==> config.mk <==
export PLATFORM = ihp-sg13g2
export DESIGN_NAME = tessent_scanmux_nway_secure_ctrl
export DESIGN_NICKNAME = d
export VERILOG_FILES = /design/src/rtl/tessent_scanmux_nway_secure_ctrl.sv
export SDC_FILE = /design/constraint.sdc
export NUM_CORES = 1
export LEC_CHECK = 0
export BUFFER_PORTS_ARGS = -buffer_cell sg13g2_buf_1
export CAP_MARGIN = 20
export CORE_AREA = 18 18 81 84
export DETAILED_ROUTE_END_ITERATION = 8
export DIE_AREA = 0 0 99 102
export GPL_TIMING_DRIVEN = 0
export PLACE_DENSITY = 0.63
export SYNTH_ARGS = -nofsm -noshare
export SYNTH_HDL_FRONTEND = slang
export SYNTH_SLANG_ARGS = --single-unit
==> constraint.sdc <==
create_clock -name ijtag_tck -period 0.8 [get_ports ijtag_tck]
set_clock_uncertainty 0.05 [all_clocks]
set_input_delay 0.16 -clock ijtag_tck [delete_from_list [all_inputs] [get_ports ijtag_tck]]
set_output_delay 0.16 -clock ijtag_tck [all_outputs]
set_load 0.01 [all_outputs]
==> src/rtl/tessent_scanmux_nway_secure_ctrl.sv <==
// rtl/tessent_scanmux_nway_secure_ctrl.sv - key-protected N-way IJTAG scan mux control register
//
// Purpose:
//   IJTAG-style control register that selects one of NUM_IN scan paths.
//   A scan word carries an unlock key and a path select.
//   An update with the correct key moves the select into the update register.
//   An update with a wrong key forces the select back to RESET_SEL and sets a
//   sticky lock flag. Only reset clears the lock flag.
//
// Ports:
//   ijtag_tck    in  1       clock, rising edge
//   ijtag_reset  in  1       synchronous active-low reset
//   ijtag_sel    in  1       register selected; gates capture/shift/update
//   ijtag_ce     in  1       capture enable (highest priority)
//   ijtag_se     in  1       shift enable
//   ijtag_ue     in  1       update enable (lowest priority)
//   ijtag_si     in  1       scan-in
//   ijtag_so     out 1       scan-out (sr[0])
//   mux_in       in  NUM_IN  data inputs, bit i = path i
//   mux_out      out 1       selected data
//   enable_in    in  1       upstream path enable
//   enable_out   out NUM_IN  one-hot qualified enables
//   locked       out 1       sticky security-violation flag

module tessent_scanmux_nway_secure_ctrl #(
  parameter int               NUM_IN    = 4,
  parameter int               KEY_W     = 8,
  parameter logic [KEY_W-1:0] KEY_VALUE = KEY_W'(8'hA5),
  parameter int               RESET_SEL = 0
) (
  input  logic              ijtag_tck,
  input  logic              ijtag_reset,
  input  logic              ijtag_sel,
  input  logic              ijtag_ce,
  input  logic              ijtag_se,
  input  logic              ijtag_ue,
  input  logic              ijtag_si,
  output logic              ijtag_so,
  input  logic [NUM_IN-1:0] mux_in,
  output logic              mux_out,
  input  logic              enable_in,
  output logic [NUM_IN-1:0] enable_out,
  output logic              locked
);

  localparam int SEL_W = (NUM_IN > 2) ? $clog2(NUM_IN) : 1;
  localparam int SR_W  = KEY_W + SEL_W;

  localparam logic [SEL_W-1:0] RESET_SEL_V = SEL_W'(RESET_SEL);
  // One extra bit so that NUM_IN itself is representable, e.g. NUM_IN=16.
  localparam logic [SEL_W:0]   NUM_IN_V    = (SEL_W + 1)'(NUM_IN);

  logic [SR_W-1:0]  r_sr;
  logic [SEL_W-1:0] r_sel_q;
  logic             r_lock_q;

  logic [KEY_W-1:0] w_key_field;
  logic [SEL_W-1:0] w_sel_field;
  logic             w_key_ok;
  logic             w_sel_ok;

  assign w_key_field = r_sr[SR_W-1:SEL_W];
  assign w_sel_field = r_sr[SEL_W-1:0];
  assign w_key_ok    = (w_key_field == KEY_VALUE);
  // Out-of-range selects are ignored so that sel_q always names a real path.
  assign w_sel_ok    = ({1'b0, w_sel_field} < NUM_IN_V);

  always_ff @(posedge ijtag_tck) begin
    if (!ijtag_reset) begin
      r_sr     <= '0;
      r_sel_q  <= RESET_SEL_V;
      r_lock_q <= 1'b0;
    end else if (ijtag_sel) begin
      if (ijtag_ce) begin
        // The key field is zeroed on capture so the key never leaks out.
        r_sr <= {{KEY_W{1'b0}}, r_sel_q};
      end else if (ijtag_se) begin
        r_sr <= {ijtag_si, r_sr[SR_W-1:1]};
      end else if (ijtag_ue && !r_lock_q) begin
        if (w_key_ok) begin
          if (w_sel_ok) begin
            r_sel_q <= w_sel_field;
          end
        end else begin
          r_sel_q  <= RESET_SEL_V;
          r_lock_q <= 1'b1;
        end
      end
    end
  end

  assign ijtag_so = r_sr[0];
  assign locked   = r_lock_q;

  always_comb begin
    mux_out    = 1'b0;
    enable_out = '0;
    for (int i = 0; i < NUM_IN; i++) begin
      if (r_sel_q == SEL_W'(i)) begin
        mux_out       = mux_in[i];
        enable_out[i] = enable_in;
      end
    end
  end

endmodule
==> results of run 1 <==
==> cell families after synthesis <==
group	share of synthesized area, %
AO/OA/AOI/OAI	9.091
flip-flops	49.86
other	0.5682
multiplexers	5.824
AND/OR/NAND/NOR	27.27
buffers and inverters	7.386
==> synthesized netlist by cell type <==
| master | count | share of area (%) |
|---|---|---|
| a21o_1 | 2 | 2.0 |
| a21oi_1 | 9 | 6.4 |
| and2_1 | 1 | 0.71 |
| buf_1 | 4 | 2.3 |
| dfrbpq_1 | 13 | 50 |
| inv_1 | 12 | 5.1 |
| mux2_1 | 2 | 2.8 |
| mux4_1 | 1 | 3.0 |
| nand3b_1 | 1 | 0.99 |
| nand4_1 | 1 | 0.85 |
| nor2_1 | 13 | 7.4 |
| nor2b_1 | 4 | 2.8 |
| nor3_1 | 17 | 12 |
| nor4_2 | 1 | 1.7 |
| o21ai_1 | 1 | 0.71 |
| or2_1 | 1 | 0.71 |
| tiehi | 1 | 0.57 |
==> power groups by stage <==
stage | logic, mW | clock network, mW | registers [mW]
after floorplan | 0.0460 | 0 | 0.905
after global placement | 0.0765 | 0 | 0.905
after detailed placement | 0.0820 | 0 | 0.906
after CTS | 0.0871 | 0.224 | 0.885
after global routing | 0.108 | 0.251 | 0.884
final | 0.0961 | 0.213 | 0.887
==> layout by cell type (no fill, tap or decap), types with 4 or more instances in the layout <==
cell,n
tiehi,13
nor2b_1,4
nor3_2,5
nor3_1,12
dfrbpq_1,9
nor2_1,13
inv_1,11
a21oi_1,8
dfrbpq_2,4
buf_1,20
buf_2,14
==> state kept, by name (all words and copies together) (netlist names) <==
name and cells:
locked 1, r_sel_q 2, r_sr 10
==> per-layer routing <==
metal / global-route usage, % / vias to the layer above / wire length [um] / part of all wire [%]
Metal5: 0 / - / 0 / 0
Metal4: 0 / 0 / 35 / 1.3
Metal3: 5.946 / 9 / 1167 / 42
Metal2: 9.591 / 277 / 1549 / 56
Metal1: - / 369 / - / -
==> worst min-delay path by stage <==
stage	start	endpoint	slack, ns
finish	ijtag_si	r_sr[9]	0.16
global route	ijtag_reset	r_sr[0]	0.17
CTS	ijtag_si	r_sr[9]	0.15
detailed placement	r_sr[7]	r_sr[7]	0.26
global placement	r_sr[0]	r_sr[0]	0.25
floorplan	r_sr[2]	r_sr[2]	0.24
==> metrics by stage <==
| step | util (%) | setup WS, ns | instance area, um2 |
|---|---|---|---|
| after floorplan | - | -0.03250 | 1364 |
| after global routing | 43.80 | -0.2045 | 1756 |
| after CTS | 41.09 | -0.1788 | 1647 |
| after detailed placement | 38.01 | -0.2341 | 1524 |
| after global placement | 37.29 | -0.1875 | 1495 |
| final | 43.80 | -0.1578 | 1756 |
==> cell type report <==
type	count	share of cell area [%]
tie cells	13	5.372
clock inverters	1	0.3099
flip-flops and latches	13	36.67
plain buffers	4	1.860
inverters	12	4.752
repair buffers	31	16.43
clock buffers	3	1.550
multi-input cells	54	33.06
==> timing repair <==
item | in CTS | in global routing
endpoints found under the hold margin | 0 | 0
setup buffers | 5 | 4
endpoints found under the setup margin | 16 | 17
pin swaps | 4 | 2
gates resized for setup | 19 | 12
gates cloned | 0 | 0
==> critical path: cells and delay by family, from the launching register on <==
family / cells / cell delay (ns)
flip-flops: 1 / 0.21
AND/OR/NAND/NOR: 3 / 0.35
AO/OA/AOI/OAI: 1 / 0.14
buffers and inverters: 1 / 0.11
==> summary.md, run 1 <==
| Metric | Value |
|---|---|
| Status | `complete, but fails checks` |
| Violated checks | `setup timing` |
| Worst hold slack | `0.1603 ns` |
| Worst reg2reg path endpoint | `r_sel_q[1]` |
| DP Wirelength | `1.914 mm` |
| Post-Place Cells | `118` |
| RSZ-0062 raised after global routing | `yes` |
| Net Sw Frac | `16.28%` |
| Initial DRC Count | `45` |
| CTS buffer count | `3` |
| Number of max-cap violations | `0` |
| Total design power | `1.196 mW` |
| Mapped Area | `1277 um2` |
| P_int | `1.001 mW` |
| Setup violations, final | `9` |
| Reg2Reg Setup Slack | `-0.16 ns` |
| Synth unique cells | `17` |
| Hold path depth | `5` |
| Die area | `10,100 um2` |
| Slew margin rel. | `93.40%` |
| R2R depth | `5` |
| Worst setup path startpoint | `r_sr[4]` |
| First-pass detailed-route iteration total | `4` |
| Gr ovfl total | `0` |
| Slowest CP cell | `dfrbpq_2` |
| Max stage delay on crit path | `0.21 ns` |
| Placeable Area | `4010 um2` |
| Fin. Hold Viols | `0` |
| Final Max Slew Viols | `0` |
| Register area share after synthesis | `49.86%` |
| Worst Path Max Fanout | `2` |
| Total GRT Usage | `3.796%` |
| Die height | `102 um` |
| Vias | `655` |
| Power Dens Cells | `680.8 nW/um2` |
| Setup WS post-layout | `-0.1578 ns` |
| Syn Area/Cell | `15.21 um2` |
| Worst EP arrival | `0.97 ns` |
| # port buffers | `18` |
| Area Overhead vs Synth | `37.50%` |
| Vias/cell | `5.000` |
| # fillers | `261` |
| Vias in the first global route | `683` |
| CTS Buffer Depth | `2` |
| Worst Hold Class | `input pin to flop` |
| Initial antenna violation count | `0` |
| Final antenna diode count | `0` |
| Worst setup path endpoint | `r_sel_q[1]` |
| Clk Latency, worst-skew pair | `0.17 ns` |
| Row count | `17` |
| Final Non-Filler Cells | `131` |
| Pins over their fanout limit | `0` |
| Pin count of the biggest net entering global routing | `9` |
| Tmin final | `0.9578 ns` |
| H-tree Lvls | `1` |
| Routed len/inst | `21.01 um` |
| Critical path class | `flop to flop` |
| Footprint of the multi-input gates | `580.6 um2` |
| Antenna viol nets, final | `0` |
| Initial Util | `31.86%` |
| Post-cts hold buffer count | `0` |
| DIE WIDTH | `99 um` |
| LEAKAGE | `146.4 nW` |
| CP cell instances | `nor2b_1 > nand4_1 > buf_2 > nor4_2 > a21o_1` |
| Seq. cell area | `644.1 um2` |
| Critical R2R Launch | `r_sr[4]` |
| Total Negative Setup Slacks | `-1.014 ns` |
| Worst-path clk slew | `0.08 ns` |
| Startpoint class of the critical path | `flop` |
| First-pass GRT wire length | `4.240 mm` |
| FMAX | `1044 MHz` |
| Peak VDD IR | `5.404 mV` |
| CP Capture Type | `flop` |
| Sw Pwr | `194.7 uW` |
| Io pins | `19` |
| Routability cong. | `0.4510` |
| Tap cells | `0` |
| Post-Syn Instances | `84` |
| Detailed Route WL | `2.752 mm` |
| Proportion of layout cells with a drive suffix above 1 | `23.66%` |
| DRC violations left | `0` |
| Slew at the pin closest to its max-slew limit | `0.1655 ns` |
| Nets@finish | `144` |
| Data required time of the critical path | `0.81 ns` |
| Clock Tree Root | `buf_2` |
| Clock power share | `17.8%` |
| TritonCTS Sinks | `13` |
| Synthesis warning total | `1` |
| Sequential share of power | `74.2%` |
| CTS tree | `built` |
| Period utilisation layout | `119.7%` |
| Yosys reg bits | `13` |
| Comb pwr share | `8.0%` |
Power figures use the tool's default switching activity.
==> run 2, diff against run 1 <==
PLACE_DENSITY = 0.61   (was 0.63)
clock period = 1.2 ns   (was 0.8 ns; I/O delays follow)
==> summary.md, run 2 (synthesis results as in run 1) <==
| Metric | Value |
|---|---|
| CTS Buffer Depth | `2 (unchanged)` |
| Worst EP arrival | `0.78 ns (-0.19 ns)` |
| Seq. cell area | `636.9 um2 (-1.1%)` |
| Period utilisation layout | `88.92%` |
| LEAKAGE | `154.1 nW (+5.3%)` |
| Clk Latency, worst-skew pair | `0.17 ns (about the same)` |
| RSZ-0062 raised after global routing | `no` |
| DRC violations left | `0 (unchanged)` |
| Antenna viol nets, final | `0 (unchanged)` |
| Worst reg2reg path endpoint | `r_sel_q[1]` |
| Slew margin rel. | `93.46% (about the same)` |
| Die area | `10,100 um2 (unchanged)` |
| Vias/cell | `5.008 (+0.16%)` |
| First-pass detailed-route iteration total | `4 (unchanged)` |
| Number of max-cap violations | `0 (unchanged)` |
| Fin. Hold Viols | `0 (unchanged)` |
| CP Capture Type | `output pin` |
| Routed len/inst | `19.07 um (-9.2%)` |
| Peak VDD IR | `4.004 mV (-26%)` |
| Critical path class | `flop to output pin` |
| Largest Register | `r_sr` |
| Initial DRC Count | `38 (-16%)` |
| Initial Util | `31.86% (unchanged)` |
| Reg2Reg Setup Slack | `0.24 ns (+0.40 ns)` |
| Most common cell after layout, fill and taps aside | `buf_1` |
| Sw Pwr | `127.6 uW (-34%)` |
| Sequential share of power | `74.8% (+0.6 points)` |
| Area Overhead vs Synth | `21.88%` |
| Post-Place Cells | `118 (unchanged)` |
| Routability cong. | `0.4518 (+0.18%)` |
| First-pass GRT wire length | `3.823 mm (-9.8%)` |
| Pin count of the biggest net entering global routing | `9 (unchanged)` |
| Worst hold slack | `0.2249 ns (+0.06461 ns)` |
| Slew at the pin closest to its max-slew limit | `0.1639 ns (-0.001556 ns)` |
| Clock Tree Root | `buf_2` |
| CTS tree | `built` |
| Tmin final | `1.067 ns` |
| Worst Path Max Fanout | `5 (+3)` |
| Placeable Area | `4010 um2 (unchanged)` |
| H-tree Lvls | `1 (unchanged)` |
| Row count | `17 (unchanged)` |
| Io pins | `19 (unchanged)` |
| Die height | `102 um (unchanged)` |
| P_int | `660.9 uW (-34%)` |
| Commonest cells after routing, fill and taps aside | `26 x buf_1, 17 x nor3_1` |
| Proportion of layout cells with a drive suffix above 1 | `3.279% (-20 points)` |
| Max stage delay on crit path | `0.26 ns (+0.05 ns)` |
| R2R depth | `4 (-1)` |
| Setup bufs post-CTS | `0 (-5)` |
| Initial antenna violation count | `0 (unchanged)` |
| Startpoint class of the critical path | `flop` |
| # port buffers | `18 (unchanged)` |
| Final Non-Filler Cells | `122 (-6.9%)` |
| Post-cts hold buffer count | `0 (unchanged)` |
| TritonCTS Sinks | `13 (unchanged)` |
| Final Max Slew Viols | `0 (unchanged)` |
| Pins over their fanout limit | `0 (unchanged)` |
| Power Dens Cells | `506.6 nW/um2 (-26%)` |
| Clock power share | `18.3% (+0.5 points)` |
| Status | `finished clean` |
| Footprint of the multi-input gates | `538.9 um2 (-7.2%)` |
| Nets@finish | `135 (-6.3%)` |
| Total Negative Setup Slacks | `0 ns (+1.014 ns)` |
| CP cell instances | `mux4_1 > buf_1` |
| Detailed Route WL | `2.326 mm (-15%)` |
| Total GRT Usage | `3.369% (-0.43 points)` |
| Vias in the first global route | `633 (-7.3%)` |
| Comb pwr share | `6.9% (-1.1 points)` |
| Max reg flops | `10 (unchanged)` |
| Final antenna diode count | `0 (unchanged)` |
| CTS resizes | `0 (-19)` |
| Slowest CP cell | `dfrbpq_1` |
| Vias | `611 (-6.7%)` |
| Net Sw Frac | `16.18% (-0.10 points)` |
| DP Wirelength | `1.916 mm (about the same)` |
| Worst Hold Class | `input pin to flop` |
| CTS buffer count | `3 (unchanged)` |
| Tap cells | `0 (unchanged)` |
| Critical R2R Launch | `r_sr[4]` |
| Worst setup path startpoint | `r_sel_q[1]` |
| # fillers | `275 (+5.4%)` |
| Gr ovfl total | `0 (unchanged)` |
| Worst setup path endpoint | `mux_out` |
| FMAX | `937.2 MHz` |
| Data required time of the critical path | `0.91 ns (+0.10 ns)` |
| DIE WIDTH | `99 um (unchanged)` |
| Worst-path clk slew | `0.08 ns (about the same)` |
| Setup violations, final | `0 (-9)` |
==> run 2: final cells by class <==
class | count | share of cell area, %
Sequential cell | 13 | 40.91
Multi-Input combinational cell | 54 | 34.62
Timing Repair Buffer | 22 | 10.26
Tie cell | 13 | 6.061
Inverter | 12 | 4.196
Buffer | 4 | 1.865
Clock buffer | 3 | 1.748
Clock inverter | 1 | 0.3496
==> run 2: per-layer routing <==
metal   vias to the layer above  global-route usage [%]  wire (um)
Metal1                      354                       -          -
Metal2                      253                   7.804       1200
Metal3                        4                   5.834       1122
Metal4                        0                       0          3
Metal5                        -                       0          0
==> run 2: critical path: cells and delay by family (launching register included) <==
family,cells,cell delay [ns]
flops,1,0.26
mux,1,0.25
buf+inv,1,0.09
==> run 2: power groups by stage <==
stage | clock, mW | sequential (mW) | combinational, mW
finish | 0.144 | 0.590 | 0.0546
global route | 0.166 | 0.589 | 0.0628
CTS | 0.150 | 0.590 | 0.0540
detailed placement | 0 | 0.604 | 0.0537
global placement | 0 | 0.603 | 0.0504
floorplan | 0 | 0.603 | 0.0307
==> run 2: per-stage QoR <==
step                      util (%)  setup slack [ns]  power, mW  instance area [um2]
after global placement       37.29            0.1322     0.6538                 1495
final                        38.82            0.1330     0.7886                 1557
after floorplan                  -            0.2999     0.6341                 1364
after global routing         38.82           0.03588     0.8176                 1557
after CTS                    38.82            0.1146     0.7935                 1557
after detailed placement     38.01           0.09192     0.6574                 1524
==> run 2: worst min-delay path by stage <==
stage	start	slack, ns	end	depth (start not counted)
final	ijtag_si	0.22	r_sr[9]	5
after CTS	ijtag_si	0.22	r_sr[9]	5
after global placement	r_sr[0]	0.25	r_sr[0]	2
after global routing	ijtag_si	0.25	r_sr[9]	5
after floorplan	r_sr[2]	0.24	r_sr[2]	2
after detailed placement	r_sr[9]	0.26	r_sr[9]	2
==> run 3, diff against run 2 <==
PLACE_DENSITY = unset   (was 0.61)
==> summary.md, run 3 (synthesis results as in run 1) <==
| Metric | Value |
|---|---|
| First-pass GRT wire length | `4.125 mm (+7.9%)` |
| # port buffers | `18 (unchanged)` |
| CTS Buffer Depth | `2 (unchanged)` |
| Final Max Slew Viols | `0 (unchanged)` |
| Clk Latency, worst-skew pair | `0.18 ns (about the same)` |
| Largest Register | `r_sr` |
| Reg2Reg Setup Slack | `0.25 ns (about the same)` |
| Number of max-cap violations | `0 (unchanged)` |
| Initial DRC Count | `48 (+26%)` |
| Detailed Route WL | `2.319 mm (-0.30%)` |
| Setup WS post-layout | `0.1333 ns (+0.0003400 ns)` |
| Max stage delay on crit path | `0.26 ns (about the same)` |
| Slew margin rel. | `93.71% (+0.24 points)` |
| First-pass detailed-route iteration total | `2 (-2)` |
| Hold worst-path end | `r_sr[9]` |
| Critical R2R Launch | `r_sr[4]` |
| Initial antenna violation count | `0 (unchanged)` |
| HP Start | `ijtag_si` |
| Pins over their fanout limit | `0 (unchanged)` |
| Hold path depth | `5 (unchanged)` |
| Clock Tree Root | `buf_2` |
| DIE WIDTH | `99 um (unchanged)` |
| Total GRT Usage | `3.650% (+0.28 points)` |
| Worst Hold Class | `input pin to flop` |
| Max reg flops | `10 (unchanged)` |
| Slew at the pin closest to its max-slew limit | `0.1578 ns (-0.006091 ns)` |
| R2R depth | `4 (unchanged)` |
| Antenna viol nets, final | `0 (unchanged)` |
| Worst Path Max Fanout | `5 (unchanged)` |
| Tmin final | `1.067 ns (-0.0003400 ns)` |
| Worst-path clk slew | `0.08 ns (about the same)` |
| Most common cell after layout, fill and taps aside | `buf_1` |
| CTS buffer count | `3 (unchanged)` |
| Vias in the first global route | `669 (+5.7%)` |
| CP Capture Type | `output pin` |
| Vias | `628 (+2.8%)` |
| DRC violations left | `0 (unchanged)` |
| Post-cts hold buffer count | `0 (unchanged)` |
| Routed len/inst | `19.01 um (-0.30%)` |
| LEAKAGE | `155.3 nW (+0.77%)` |
| Worst reg2reg path endpoint | `r_sel_q[1]` |
| Nets@finish | `135 (unchanged)` |
| Total Negative Setup Slacks | `0 ns (unchanged)` |
| Fin. Hold Viols | `0 (unchanged)` |
| DRT Metal2 WL | `1.165 mm (-2.9%)` |
| Proportion of layout cells with a drive suffix above 1 | `3.279% (unchanged)` |
| CTS tree | `built` |
| WL Metal4 | `6 um (+100%)` |
| RSZ-0062 raised after global routing | `no` |
| H-tree Lvls | `1 (unchanged)` |
| Startpoint class of the critical path | `flop` |
| Worst EP arrival | `0.78 ns (about the same)` |
| Die height | `102 um (unchanged)` |
| Initial Util | `31.86% (unchanged)` |
| CTS resizes | `0 (unchanged)` |
| Dpl ws | `0.08367 ns (-0.008249 ns)` |
| Row count | `17 (unchanged)` |
| Period utilisation layout | `88.89% (about the same)` |
| Final antenna diode count | `0 (unchanged)` |
| Die area | `10,100 um2 (unchanged)` |
| Power Dens Cells | `507.0 nW/um2 (about the same)` |
| Routability cong. | `0.4510 (-0.18%)` |
| Data required time of the critical path | `0.91 ns (about the same)` |
| DP Wirelength | `1.902 mm (-0.72%)` |
| Metal3 wire len | `1.147 mm (+2.2%)` |
| Placeable Area | `4010 um2 (unchanged)` |
| Peak VDD IR | `3.256 mV (-19%)` |
| Io pins | `19 (unchanged)` |
| TritonCTS Sinks | `13 (unchanged)` |
| Commonest cells after routing, fill and taps aside | `26 x buf_1, 17 x nor3_1` |
| Gr ovfl total | `0 (unchanged)` |
| Vias/cell | `5.148 (+2.8%)` |
| Pin count of the biggest net entering global routing | `9 (unchanged)` |
| Area Overhead vs Synth | `21.88% (unchanged)` |
| Tap cells | `0 (unchanged)` |
| Setup bufs post-CTS | `0 (unchanged)` |
| FMAX | `937.5 MHz (about the same)` |
| Critical path class | `flop to output pin` |
| Status | `finished clean` |
| Slowest CP cell | `dfrbpq_1` |
| CP cell instances | `mux4_1 > buf_1` |
| Setup violations, final | `0 (unchanged)` |
## run 3: cell counts in the layout (fill, tap and decap cells not counted)
Identical to the previous run, type by type.
## run 3: worst max path at each step
| stage | start | to |
|---|---|---|
| 6_report | r_sel_q[1] | mux_out |
| 5_1_grt | r_sel_q[1] | enable_out[2] |
| 4_1_cts | r_sel_q[1] | mux_out |
| 3_5_place_dp | ijtag_ce | r_sr[7] |
| 3_3_place_gp | ijtag_se | r_sel_q[1] |
| 2_1_floorplan | ijtag_se | r_sel_q[0] |
## run 3: per-stage QoR
step | power (mW) | cell area, um2 | utilization (%) | hold slack, ns | instances
final | 0.7892 | 1557 | 38.82 | 0.2223 | 122
after floorplan | 0.6341 | 1364 | - | 0.2410 | 96
after global routing | 0.8207 | 1557 | 38.82 | 0.2381 | 122
after CTS | 0.7975 | 1557 | 38.82 | 0.2121 | 122
after global placement | 0.6539 | 1495 | 37.29 | 0.2563 | 114
after detailed placement | 0.6574 | 1524 | 38.01 | 0.2571 | 118
## run 3: metal layers
layer | vias to the layer above | part of all wire, % | global-route usage (%)
Metal5 | - | 0 | 0
Metal4 | 0 | 0.26 | 0
Metal3 | 2 | 49 | 6.020
Metal2 | 276 | 50 | 8.839
Metal1 | 350 | - | -
## run 3: worst max-delay path: cells and delay by family (launching register included)
family,cells,cell delay (ns)
buf+inv,1,0.09
flops,1,0.26
mux,1,0.25
## run 3: area by class of cell
type	instances	area, um2
Multi-Input combinational cell	54	538.9
Buffer	4	29.03
Clock inverter	1	5.443
Timing Repair Buffer	22	159.7
Fill cell	265	2453
Clock buffer	3	27.22
Sequential cell	13	636.9
Tie cell	13	94.35
Inverter	12	65.32
## run 3: report_power, final
| part | switching, mW | internal [mW] |
|---|---|---|
| logic | 0.0332 | 0.0212 |
| registers | 0.00321 | 0.587 |
| clock network | 0.0915 | 0.0529 |
